## config.mk

```make
export PLATFORM = asap7
export DESIGN_NAME = timer_counter_flat
export DESIGN_NICKNAME = d
export VERILOG_FILES = /design/src/rtl/timer_counter_pkg.sv /design/src/rtl/timer_counter_if.sv /design/src/rtl/timer_counter_compare_channel.sv /design/src/rtl/timer_counter.sv /design/src/flat_wrapper.sv
export SDC_FILE = /design/constraint.sdc
export NUM_CORES = 1
export LEC_CHECK = 0
export BUFFER_PORTS_ARGS = -buffer_cell BUFx2_ASAP7_75t_R
export CAP_MARGIN = 10
export CELL_PAD_IN_SITES_DETAIL_PLACEMENT = 1
export CELL_PAD_IN_SITES_GLOBAL_PLACEMENT = 2
export CORE_ASPECT_RATIO = 0.7
export CORE_UTILIZATION = 40
export CORNER = BC
export CTS_BUF_LIST = BUFx4_ASAP7_75t_R
export DETAILED_ROUTE_END_ITERATION = 8
export GPL_ROUTABILITY_DRIVEN = 0
export PLACE_DENSITY = 0.89
export SYNTH_ARGS = -nofsm -noshare
export SYNTH_HDL_FRONTEND = slang
export SYNTH_SLANG_ARGS = --single-unit
```

## constraint.sdc

```tcl
# times in ps, capacitances in fF
create_clock -name clock -period 1000 [get_ports clock]
set_clock_uncertainty 15 [all_clocks]
set_input_delay 100 -clock clock [delete_from_list [all_inputs] [get_ports clock]]
set_output_delay 100 -clock clock [all_outputs]
set_load 5 [all_outputs]
```

## src/rtl/timer_counter_pkg.sv

```systemverilog
// Shared definitions for the timer/counter: counting-mode encodings,
// direction constants and the raw-mode decoder.
package timer_counter_pkg;

  typedef enum logic [1:0] {
    MODE_UP     = 2'd0,
    MODE_DOWN   = 2'd1,
    MODE_CENTER = 2'd2,
    MODE_RSVD   = 2'd3
  } mode_e;

  localparam logic DIR_UP   = 1'b0;
  localparam logic DIR_DOWN = 1'b1;

  // The reserved encoding behaves as an up counter.
  function automatic mode_e decode_mode(input logic [1:0] raw);
    mode_e m;
    case (raw)
      2'd1:    m = MODE_DOWN;
      2'd2:    m = MODE_CENTER;
      default: m = MODE_UP;
    endcase
    return m;
  endfunction

endpackage

```

## src/rtl/timer_counter_if.sv

```systemverilog
// Control and status bundle of the timer/counter; the master drives the
// controls, the slave (the timer) drives the status.
interface timer_counter_if #(
  parameter int bitwidth           = 16,
  parameter int prescaler_bitwidth = 8,
  parameter int channels           = 2
);
  logic                           start;
  logic                           stop;
  logic [1:0]                     mode;
  logic                           autoreload;
  logic [prescaler_bitwidth-1:0]  prescaler;
  logic [bitwidth-1:0]            reload_value;
  logic [channels*bitwidth-1:0]   compare_values;
  logic                           counting;
  logic [bitwidth-1:0]            value;
  logic                           direction;
  logic                           overflow;
  logic                           underflow;
  logic [channels-1:0]            compare_match;
  logic [channels-1:0]            pwm;

  modport master (
    output start, stop, mode, autoreload, prescaler, reload_value, compare_values,
    input  counting, value, direction, overflow, underflow, compare_match, pwm
  );

  modport slave (
    input  start, stop, mode, autoreload, prescaler, reload_value, compare_values,
    output counting, value, direction, overflow, underflow, compare_match, pwm
  );
endinterface

```

## src/rtl/timer_counter_compare_channel.sv

```systemverilog
// One compare/PWM channel: shadowed compare value, match pulse and PWM level,
// all aligned with the registered counter value.
module compare_channel #(
  parameter int bitwidth = 16
) (
  input  logic                clock,
  input  logic                reset,
  input  logic                load,
  input  logic [bitwidth-1:0] compare_value,
  input  logic                tick,
  input  logic                counting_next,
  input  logic [bitwidth-1:0] value_next,
  output logic                compare_match,
  output logic                pwm
);

  logic [bitwidth-1:0] cmp_r;
  logic [bitwidth-1:0] cmp_nxt_s;
  logic                match_r;
  logic                pwm_r;

  // Compare shadow that will be active alongside the next counter value.
  always_comb begin
    cmp_nxt_s = cmp_r;
    if (load) begin
      cmp_nxt_s = compare_value;
    end else begin
      cmp_nxt_s = cmp_r;
    end
  end

  // Shadow, match pulse and PWM level registers.
  always_ff @(posedge clock or negedge reset) begin
    if (!reset) begin
      cmp_r   <= '0;
      match_r <= 1'b0;
      pwm_r   <= 1'b0;
    end else begin
      cmp_r   <= cmp_nxt_s;
      match_r <= tick && (value_next == cmp_nxt_s);
      pwm_r   <= counting_next && (value_next < cmp_nxt_s);
    end
  end

  assign compare_match = match_r;
  assign pwm           = pwm_r;

endmodule

```

## src/rtl/timer_counter.sv

```systemverilog
// Prescaled up/down/centre-aligned timer with shadowed period, prescaler and
// mode, plus a bank of compare/PWM channels.
module timer_counter
  import timer_counter_pkg::*;
#(
  parameter int bitwidth           = 16,
  parameter int prescaler_bitwidth = 8,
  parameter int channels           = 2
) (
  input  logic            clock,
  input  logic            reset,
  timer_counter_if.slave  bus
);

  localparam logic [bitwidth-1:0]           VAL_ONE   = {{(bitwidth-1){1'b0}}, 1'b1};
  localparam logic [prescaler_bitwidth-1:0] PRESC_ONE = {{(prescaler_bitwidth-1){1'b0}}, 1'b1};

  logic                          start_q_r, stop_q_r;
  logic                          counting_r, direction_r, overflow_r, underflow_r;
  logic [bitwidth-1:0]           value_r, reload_r;
  logic [prescaler_bitwidth-1:0] presc_cnt_r, presc_r;
  mode_e                         mode_r;

  logic                          start_edge_s, stop_edge_s, start_ok_s;
  logic                          tick_s, update_s, load_s;
  logic                          counting_nxt_s, direction_nxt_s, overflow_nxt_s, underflow_nxt_s;
  logic [bitwidth-1:0]           value_nxt_s;
  logic [prescaler_bitwidth-1:0] presc_cnt_nxt_s;
  mode_e                         new_mode_s;
  logic [channels-1:0]           match_s, pwm_s;

  assign start_edge_s = bus.start && !start_q_r;
  assign stop_edge_s  = bus.stop && !stop_q_r;
  assign start_ok_s   = start_edge_s && (bus.reload_value != '0);
  assign new_mode_s   = decode_mode(bus.mode);

  // Next-state of the counter; stop beats start, start beats counting.
  always_comb begin
    counting_nxt_s  = counting_r;
    direction_nxt_s = direction_r;
    overflow_nxt_s  = 1'b0;
    underflow_nxt_s = 1'b0;
    value_nxt_s     = value_r;
    presc_cnt_nxt_s = presc_cnt_r;
    tick_s          = 1'b0;
    update_s        = 1'b0;
    load_s          = 1'b0;
    if (stop_edge_s) begin
      counting_nxt_s = 1'b0;
    end else if (start_ok_s) begin
      load_s          = 1'b1;
      counting_nxt_s  = 1'b1;
      presc_cnt_nxt_s = '0;
      if (new_mode_s == MODE_DOWN) begin
        value_nxt_s     = bus.reload_value;
        direction_nxt_s = DIR_DOWN;
      end else begin
        value_nxt_s     = '0;
        direction_nxt_s = DIR_UP;
      end
    end else if (counting_r) begin
      if (presc_cnt_r == presc_r) begin
        tick_s          = 1'b1;
        presc_cnt_nxt_s = '0;
        case (mode_r)
          MODE_DOWN: begin
            if (value_r == '0) begin
              underflow_nxt_s = 1'b1;
              update_s        = 1'b1;
              value_nxt_s     = bus.autoreload ? bus.reload_value : reload_r;
            end else begin
              value_nxt_s = value_r - VAL_ONE;
            end
          end
          MODE_CENTER: begin
            if (direction_r == DIR_UP) begin
              if (value_r == reload_r) begin
                overflow_nxt_s  = 1'b1;
                direction_nxt_s = DIR_DOWN;
                value_nxt_s     = reload_r - VAL_ONE;
              end else begin
                value_nxt_s = value_r + VAL_ONE;
              end
            end else begin
              if (value_r == '0) begin
                underflow_nxt_s = 1'b1;
                update_s        = 1'b1;
                direction_nxt_s = DIR_UP;
                value_nxt_s     = VAL_ONE;
              end else begin
                value_nxt_s = value_r - VAL_ONE;
              end
            end
          end
          default: begin
            if (value_r == reload_r) begin
              overflow_nxt_s = 1'b1;
              update_s       = 1'b1;
              value_nxt_s    = '0;
            end else begin
              value_nxt_s = value_r + VAL_ONE;
            end
          end
        endcase
        // A period boundary either reloads the shadows or ends a one-shot run.
        if (update_s) begin
          if (bus.autoreload) begin
            load_s          = 1'b1;
            direction_nxt_s = (new_mode_s == MODE_DOWN) ? DIR_DOWN : DIR_UP;
          end else begin
            counting_nxt_s = 1'b0;
            value_nxt_s    = (mode_r == MODE_DOWN) ? reload_r : '0;
          end
        end else begin
          load_s = 1'b0;
        end
      end else begin
        presc_cnt_nxt_s = presc_cnt_r + PRESC_ONE;
      end
    end else begin
      counting_nxt_s = 1'b0;
    end
  end

  // Counter state, status outputs, edge history and active shadows.
  always_ff @(posedge clock or negedge reset) begin
    if (!reset) begin
      start_q_r   <= 1'b0;
      stop_q_r    <= 1'b0;
      counting_r  <= 1'b0;
      direction_r <= DIR_UP;
      overflow_r  <= 1'b0;
      underflow_r <= 1'b0;
      value_r     <= '0;
      presc_cnt_r <= '0;
      presc_r     <= '0;
      reload_r    <= '0;
      mode_r      <= MODE_UP;
    end else begin
      start_q_r   <= bus.start;
      stop_q_r    <= bus.stop;
      counting_r  <= counting_nxt_s;
      direction_r <= direction_nxt_s;
      overflow_r  <= overflow_nxt_s;
      underflow_r <= underflow_nxt_s;
      value_r     <= value_nxt_s;
      presc_cnt_r <= presc_cnt_nxt_s;
      if (load_s) begin
        mode_r   <= new_mode_s;
        presc_r  <= bus.prescaler;
        reload_r <= bus.reload_value;
      end
    end
  end

  for (genvar i = 0; i < channels; i++) begin : g_ch
    compare_channel #(.bitwidth(bitwidth)) u_ch (
      .clock         (clock),
      .reset         (reset),
      .load          (load_s),
      .compare_value (bus.compare_values[i*bitwidth +: bitwidth]),
      .tick          (tick_s),
      .counting_next (counting_nxt_s),
      .value_next    (value_nxt_s),
      .compare_match (match_s[i]),
      .pwm           (pwm_s[i])
    );
  end

  assign bus.counting      = counting_r;
  assign bus.value         = value_r;
  assign bus.direction     = direction_r;
  assign bus.overflow      = overflow_r;
  assign bus.underflow     = underflow_r;
  assign bus.compare_match = match_s;
  assign bus.pwm           = pwm_s;

endmodule

```

## src/flat_wrapper.sv

```systemverilog
// flat-port wrapper written by rule: the top's interface ports become plain ports
module timer_counter_flat import timer_counter_pkg::*;
#(
  parameter int bitwidth           = 16,
  parameter int prescaler_bitwidth = 8,
  parameter int channels           = 2
)
  (clock, reset, bus_start, bus_stop, bus_mode, bus_autoreload, bus_prescaler, bus_reload_value, bus_compare_values, bus_counting, bus_value, bus_direction, bus_overflow, bus_underflow, bus_compare_match, bus_pwm);
  timer_counter_if #(.bitwidth(bitwidth), .prescaler_bitwidth(prescaler_bitwidth), .channels(channels)) bus_i ();
  input  logic clock;
  input  logic reset;
  input wire logic [$bits(bus_i.start)-1:0] bus_start;
  input wire logic [$bits(bus_i.stop)-1:0] bus_stop;
  input wire logic [$bits(bus_i.mode)-1:0] bus_mode;
  input wire logic [$bits(bus_i.autoreload)-1:0] bus_autoreload;
  input wire logic [$bits(bus_i.prescaler)-1:0] bus_prescaler;
  input wire logic [$bits(bus_i.reload_value)-1:0] bus_reload_value;
  input wire logic [$bits(bus_i.compare_values)-1:0] bus_compare_values;
  output wire logic [$bits(bus_i.counting)-1:0] bus_counting;
  output wire logic [$bits(bus_i.value)-1:0] bus_value;
  output wire logic [$bits(bus_i.direction)-1:0] bus_direction;
  output wire logic [$bits(bus_i.overflow)-1:0] bus_overflow;
  output wire logic [$bits(bus_i.underflow)-1:0] bus_underflow;
  output wire logic [$bits(bus_i.compare_match)-1:0] bus_compare_match;
  output wire logic [$bits(bus_i.pwm)-1:0] bus_pwm;
  assign bus_i.start = bus_start;
  assign bus_i.stop = bus_stop;
  assign bus_i.mode = bus_mode;
  assign bus_i.autoreload = bus_autoreload;
  assign bus_i.prescaler = bus_prescaler;
  assign bus_i.reload_value = bus_reload_value;
  assign bus_i.compare_values = bus_compare_values;
  assign bus_counting = bus_i.counting;
  assign bus_value = bus_i.value;
  assign bus_direction = bus_i.direction;
  assign bus_overflow = bus_i.overflow;
  assign bus_underflow = bus_i.underflow;
  assign bus_compare_match = bus_i.compare_match;
  assign bus_pwm = bus_i.pwm;
  timer_counter #(.bitwidth(bitwidth), .prescaler_bitwidth(prescaler_bitwidth), .channels(channels)) u_core (.clock(clock), .reset(reset), .bus(bus_i));
endmodule
```

==> results.md, run 1 <==
* First DRT Iteration DRCs at 263
* Final worst setup slack at 421 ps
* Final period utilization at 57.9%
* DR pass1 iterations at 4
* Largest net degree at the start of global routing at 53
* Worst-skew pair later-pin latency at 53 ps
* Filler cells at 1,715
* Routed vias at 8,516
* WL M3 at 1290 µm
* Share of post-route cells with drive strength above 1 at 33.8%
* Worst-path cell with the longest stage delay: DFFASRHQNx1
* Buffers on Ports at 86
* Total CTS buffers at 9
* Routed wire length at 3040 µm
* GRT overflow at 0
* Worst EP arrival at 602 ps
* FF+latch count, synth at 92
* Synth Cell Area at 109 µm²
* Fmax at 1.73 GHz
* Multi-input gate area at 64.0 µm²
* Number of routed nets with antenna violations at 0
* Io pins at 87
* Final Non-Filler Cells at 1,047
* Critical path peak fanout at 38
* Leak pwr at 64.4 nW
* Cell family with most CP delay: simple AND/OR/NAND/NOR gates
* Nets at 1,005
* WL/cell at 2.91 µm
* Cts hold-fix bufs at 0
* Cell count after synthesis at 828
* Hold Crit Class: flip-flop to flip-flop
* Die width at 21.7 µm
* Max Root-Sink Buffers at 2
* First-pass GRT wire length at 4430 µm
* Slew @ Worst Pin at 206 ps
* CP cell instances: XOR2x2, OR4x1, NOR2x1, AND4x1, OAI21x1, BUFx3, AOI21x1, AO21x1, AND5x1, OA211x2, AND5x2, AND3x4
* Vias per inst at 8.13
* Post-route cell area at 117 µm²
* Place WS at 423 ps
* Postcts setup bufs at 0
* Relative slew slack at 35.5%
* Final setup viols at 0
* Kind of critical path: flip-flop to flip-flop
* Unrepaired setup endpoints after global routing: no
* Ant. Diodes at 0
* CP required at 1023 ps
* Vias in the first global route at 7,320
* M4 WL post-DR at 380 µm
* Clk slew on worst S/H paths at 22 ps
* Initial Util at 40.9%
* Die Area at 342 µm²
* DIE HEIGHT at 15.8 µm
* Util after Layout at 44.2%
* CP max stage delay at 82 ps
* Dpl cell area at 116 µm²
* CP bufs+invs at 1
* Outcome: finished, final reports clean
* Commonest non-fill, non-tap cells in the layout: DFFASRHQNx1, TIEHIx1, AO21x1, BUFx2, INVx1
* CTS resizes at 0
* Startpoint Class: flip-flop
* Main flop type after synthesis: DFFASRHQNx1
* Wl on M2 at 1300 µm
* Clk Tree Root Cell: BUFx4
* CP endpoint kind: flip-flop
* Placed Instances at 1,031
* Remaining DRCs at 0
* Core area at 265 µm²
* PwrDens at 4610 nW/µm²
* Worst vdd ir at 903 µV
* Min Tclk post-route at 579 ps
* Final hold viol count at 0
* Register Area at 34.9 µm²
* Syn_area_per_cell at 0.131 µm²
* Async SR Flop Fraction at 100%
* Unique masters post-synth at 46
* Final TNS setup at 0 ps
* Seq/Total Area, Yosys at 32.1%
* DP HPWL at 2310 µm
* Warnings, synthesis at 1
* Row cnt at 50
* Slew Limit Fails at 0
* MaxCap Viol Count at 0
* H-tree Lvls at 3
* Total Routing Usage GR at 10.6%
* Synthesis-to-layout area growth at 8.15%
* CTS sink count at 92
* CTS tree: done
-- cell families after synthesis --
kind of cell,count (synthesis),share of synthesized area (%)
AOI/OAI and AO/OA,244,24.9
and+or+nand+nor,239,20.9
buffers and inverters,161,8.88
DFF,92,32.1
xor gates and xnor gates,78,11.5
adders and majority gates,13,1.57
other,1,0.0403
-- final timing paths --
path / slack [ps] / cells after the start / startpoint / end
min reg2reg: 28 / 1 / u_core.g_ch[1].u_ch.cmp_r[0] / u_core.g_ch[1].u_ch.cmp_r[0]
max: 421 / 12 / u_core.bus.value[5] / u_core.g_ch[1].u_ch.compare_match
max reg2reg: 421 / 12 / u_core.bus.value[5] / u_core.g_ch[1].u_ch.compare_match
min: 28 / 1 / u_core.g_ch[1].u_ch.cmp_r[0] / u_core.g_ch[1].u_ch.cmp_r[0]
max in group asynchronous: 794 / 2 / reset / u_core.bus.value[15]
min in group asynchronous: 64 / 1 / reset / u_core.presc_cnt_r[2]
-- where the power goes --
part	switching [mW]	internal, mW	total [mW]
sequential	0.0428	0.158	0.200
combinational	0.126	0.138	0.264
clock	0.0509	0.0265	0.0774
total	0.219	0.322	0.542
-- cell usage after synthesis, types with 25 or more instances --
master	count	share of area, %
INVx1	85	3.4
NOR2x1	49	3.9
XNOR2x2	31	4.6
XOR2x2	45	6.6
NAND2x1	43	3.5
AND3x1	34	2.7
OA211x2	35	3.8
AND2x2	25	2.0
OA21x2	34	3.2
DFFASRHQNx1	92	32
AO21x1	86	6.9
BUFx2	66	4.4
-- worst reg2reg max path, stage by stage, from the launching register on --
cell and delay (ps):
DFFASRHQNx1 82, XOR2x2 38, OR4x1 29, NOR2x1 44, AND4x1 73, OAI21x1 67
BUFx3 56, AOI21x1 45, AO21x1 17, AND5x1 31, OA211x2 23, AND5x2 25
AND3x4 20
-- metrics by stage --
step | hold slack (ps) | power (mW)
4_1_cts | 27.7 | 0.541
3_5_place_dp | 27.6 | 0.464
2_1_floorplan | 25.6 | 0.431
5_1_grt | 27.6 | 0.557
3_3_place_gp | 26.7 | 0.462
6_report | 27.6 | 0.542
-- layer usage --
metal  GRT usage (%)  vias to the layer above  share of wire, %
M4              3.66                       81                12
M3              18.2                      623                42
M7                 0                        -                 0
M6                 0                        0                 0
M1                 -                     2996                 -
M2              28.4                     4816                43
M5              1.81                        0               2.4
-- layout make-up --
class / instances / share of cell area [%]
multi-input cells: 574 / 54.5
flip-flops and latches: 92 / 29.7
repair buffers: 88 / 5.49
tie cells: 92 / 3.43
inverters: 85 / 3.17
well taps: 100 / 2.48
clock buffers: 10 / 0.869
clock inverters: 6 / 0.348
-- sequential cells by signal, indices dropped and copies added (netlist names), 2 cells and up --
register	flops
u_core.bus.value	16
u_core.presc_cnt_r	8
u_core.reload_r	16
u_core.mode_r	2
u_core.presc_r	8
u_core.g_ch.u_ch.compare_match	2
u_core.g_ch.u_ch.cmp_r	32
u_core.g_ch.u_ch.pwm	2
Note: power is estimated with default switching activity, not from simulation.
==> run 2: changes to the inputs <==
==> constraint.sdc (replaced) <==
# times in ps, capacitances in fF
create_clock -name clock -period 600 [get_ports clock]
set_clock_uncertainty 15 [all_clocks]
set_input_delay 60 -clock clock [delete_from_list [all_inputs] [get_ports clock]]
set_output_delay 60 -clock clock [all_outputs]
set_load 5 [all_outputs]
==> run 2 against run 1 <==
Clock power increased by 61%. Worst hold slack got worse by 24 ps. Cell area up 0.31%. Combinational power is 66% higher. Wire length decreased by 1.5%. Critical path type unchanged. Largest cell class unchanged. Highest routed layer unchanged.
==> results.md, run 2 (synthesis gave the netlist of run 1 again) <==
* PwrDens at 7630 nW/µm² (+65%)
* Place WS at 124 ps (-299 ps)
* Vias in the first global route at 7,434 (+1.6%)
* Leak pwr at 64.8 nW (+0.68%)
* Kind of critical path: flip-flop to flip-flop
* Die width at 21.7 µm (unchanged)
* Initial Util at 40.9% (unchanged)
* Die Area at 342 µm² (unchanged)
* Worst EP arrival at 507 ps (-96 ps)
* DR pass1 iterations at 3 (-1)
* Worst-skew pair later-pin latency at 51 ps (about the same)
* Synthesis-to-layout area growth at 8.49%
* Most flop-heavy register: u_core.g_ch.u_ch.cmp_r
* Slew @ Worst Pin at 221 ps (+15.0 ps)
* Largest register FFs at 32 (unchanged)
* Util after Layout at 44.4% (+0.14 points)
* Relative slew slack at 30.8% (-4.7 points)
* Commonest non-fill, non-tap cells in the layout: DFFASRHQNx1, TIEHIx1, BUFx2
* Max Root-Sink Buffers at 2 (unchanged)
* Final hold viol count at 0 (unchanged)
* MaxCap Viol Count at 0 (unchanged)
* CP max stage delay at 82 ps (about the same)
* CTS sink count at 92 (unchanged)
* Routed vias at 8,510 (-0.070%)
* Final Non-Filler Cells at 1,050 (+0.29%)
* Startpoint Class: flip-flop
* Ant. Diodes at 0 (unchanged)
* Clk Tree Root Cell: BUFx4
* Final worst setup slack at 115 ps (-306 ps)
* Hold WS at 3.93 ps (-23.7 ps)
* Filler cells at 1,731 (+0.93%)
* Slew Limit Fails at 0 (unchanged)
* Worst-path cell with the longest stage delay: DFFASRHQNx1
* Unrepaired setup endpoints after global routing: no
* Postcts setup bufs at 0 (unchanged)
* CP cell instances: XOR2x2, OR4x1, NOR2x1, AND4x1, BUFx3, OAI21x1, BUFx3, AO21x1, XOR2x2, AND2x2, AND5x1, AND3x1, AND3x1
* First DRT Iteration DRCs at 221 (-16%)
* Worst vdd ir at 1600 µV (+77%)
* CP endpoint kind: flip-flop
* WL/cell at 2.85 µm (-1.8%)
* CTS tree: done
* CTS resizes at 0 (unchanged)
* Clk slew on worst S/H paths at 21 ps (about the same)
* Outcome: finished, final reports clean
* Total Routing Usage GR at 10.5% (-0.10 points)
* Multi-input gate area at 64.0 µm² (unchanged)
* Io pins at 87 (unchanged)
* CP required at 622 ps (-401 ps)
* DP HPWL at 2270 µm (-1.6%)
* Buffers on Ports at 86 (unchanged)
* Final setup viols at 0 (unchanged)
* Core area at 265 µm² (unchanged)
* Nets at 1,010 (+0.50%)
* Hold Crit Class: input pin to flip-flop
* Register Area at 34.9 µm² (unchanged)
* H-tree Lvls at 3 (unchanged)
* Post-route cell area at 118 µm² (+0.31%)
* Min Tclk post-route at 485 ps (-94.3 ps)
* Tot Pwr at 0.898 mW (+66%)
* Share of post-route cells with drive strength above 1 at 34.0% (+0.21 points)
* Remaining DRCs at 0 (unchanged)
* Cts hold-fix bufs at 2 (+2)
* Total CTS buffers at 9 (unchanged)
* Final period utilization at 80.8% (+23 points)
* Critical path peak fanout at 42 (+11%)
* First-pass GRT wire length at 4400 µm (-0.70%)
* Number of routed nets with antenna violations at 0 (unchanged)
* Fmax at 2.06 GHz (+19%)
* Largest net degree at the start of global routing at 57 (+7.5%)
* Placed Instances at 1,034 (+0.29%)
* Vias per inst at 8.10 (-0.36%)
* Row cnt at 50 (unchanged)
* Dpl cell area at 116 µm² (+0.28%)
* DIE HEIGHT at 15.8 µm (unchanged)
* GRT overflow at 0 (unchanged)
* Routed wire length at 3000 µm (-1.5%)
* Final TNS setup at 0 ps (unchanged)
run 2: cell types whose count changed in the layout (fill, tap and decap cells not counted), sizes merged:
cell,change
BUF,+6
INV,-3
run 2: critical path: cells and delay by family, from the launching register on:
family | cells | cell delay (ps)
AOI/OAI and AO/OA | 2 | 44
xor gates and xnor gates | 2 | 63
buffers and inverters | 2 | 68
DFF | 1 | 82
and+or+nand+nor | 7 | 182
run 2: where the power goes:
group / total, mW / internal, mW / leakage, nW / switching, mW
logic: 0.439 / 0.230 / 53.1 / 0.209
clock network: 0.125 / 0.0459 / 0.968 / 0.0793
registers: 0.334 / 0.263 / 10.7 / 0.0708
total: 0.898 / 0.539 / 64.8 / 0.359
run 2: worst paths after layout:
path	start	end	slack [ps]	cells after the start
worst max-delay path	u_core.bus.value[5]	u_core.g_ch[0].u_ch.compare_match	115	13
worst min register to register	u_core.g_ch[1].u_ch.cmp_r[0]	u_core.g_ch[1].u_ch.cmp_r[0]	28	1
max in group asynchronous	reset	u_core.reload_r[8]	427	2
min in group asynchronous	reset	u_core.presc_cnt_r[4]	27	1
worst max register to register	u_core.bus.value[5]	u_core.g_ch[0].u_ch.compare_match	115	13
worst min-delay path	bus_prescaler[5]	u_core.presc_r[5]	4	2
run 2: per-layer routing:
metal,up-vias,routed length [µm],global-route usage (%)
M7,-,0,0
M3,614,1280,18.3
M2,4813,1240,26.7
M5,0,79,2.23
M1,3004,-,-
M4,79,402,4.38
M6,0,0,0
run 2: cell type report:
class	instances	share of cell area (%)
clock buffers	11	0.953
well taps	100	2.48
repair buffers	93	5.87
clock inverters	3	0.173
flip-flops and latches	92	29.6
multi-input cells	574	54.3
inverters	85	3.16
tie cells	92	3.42
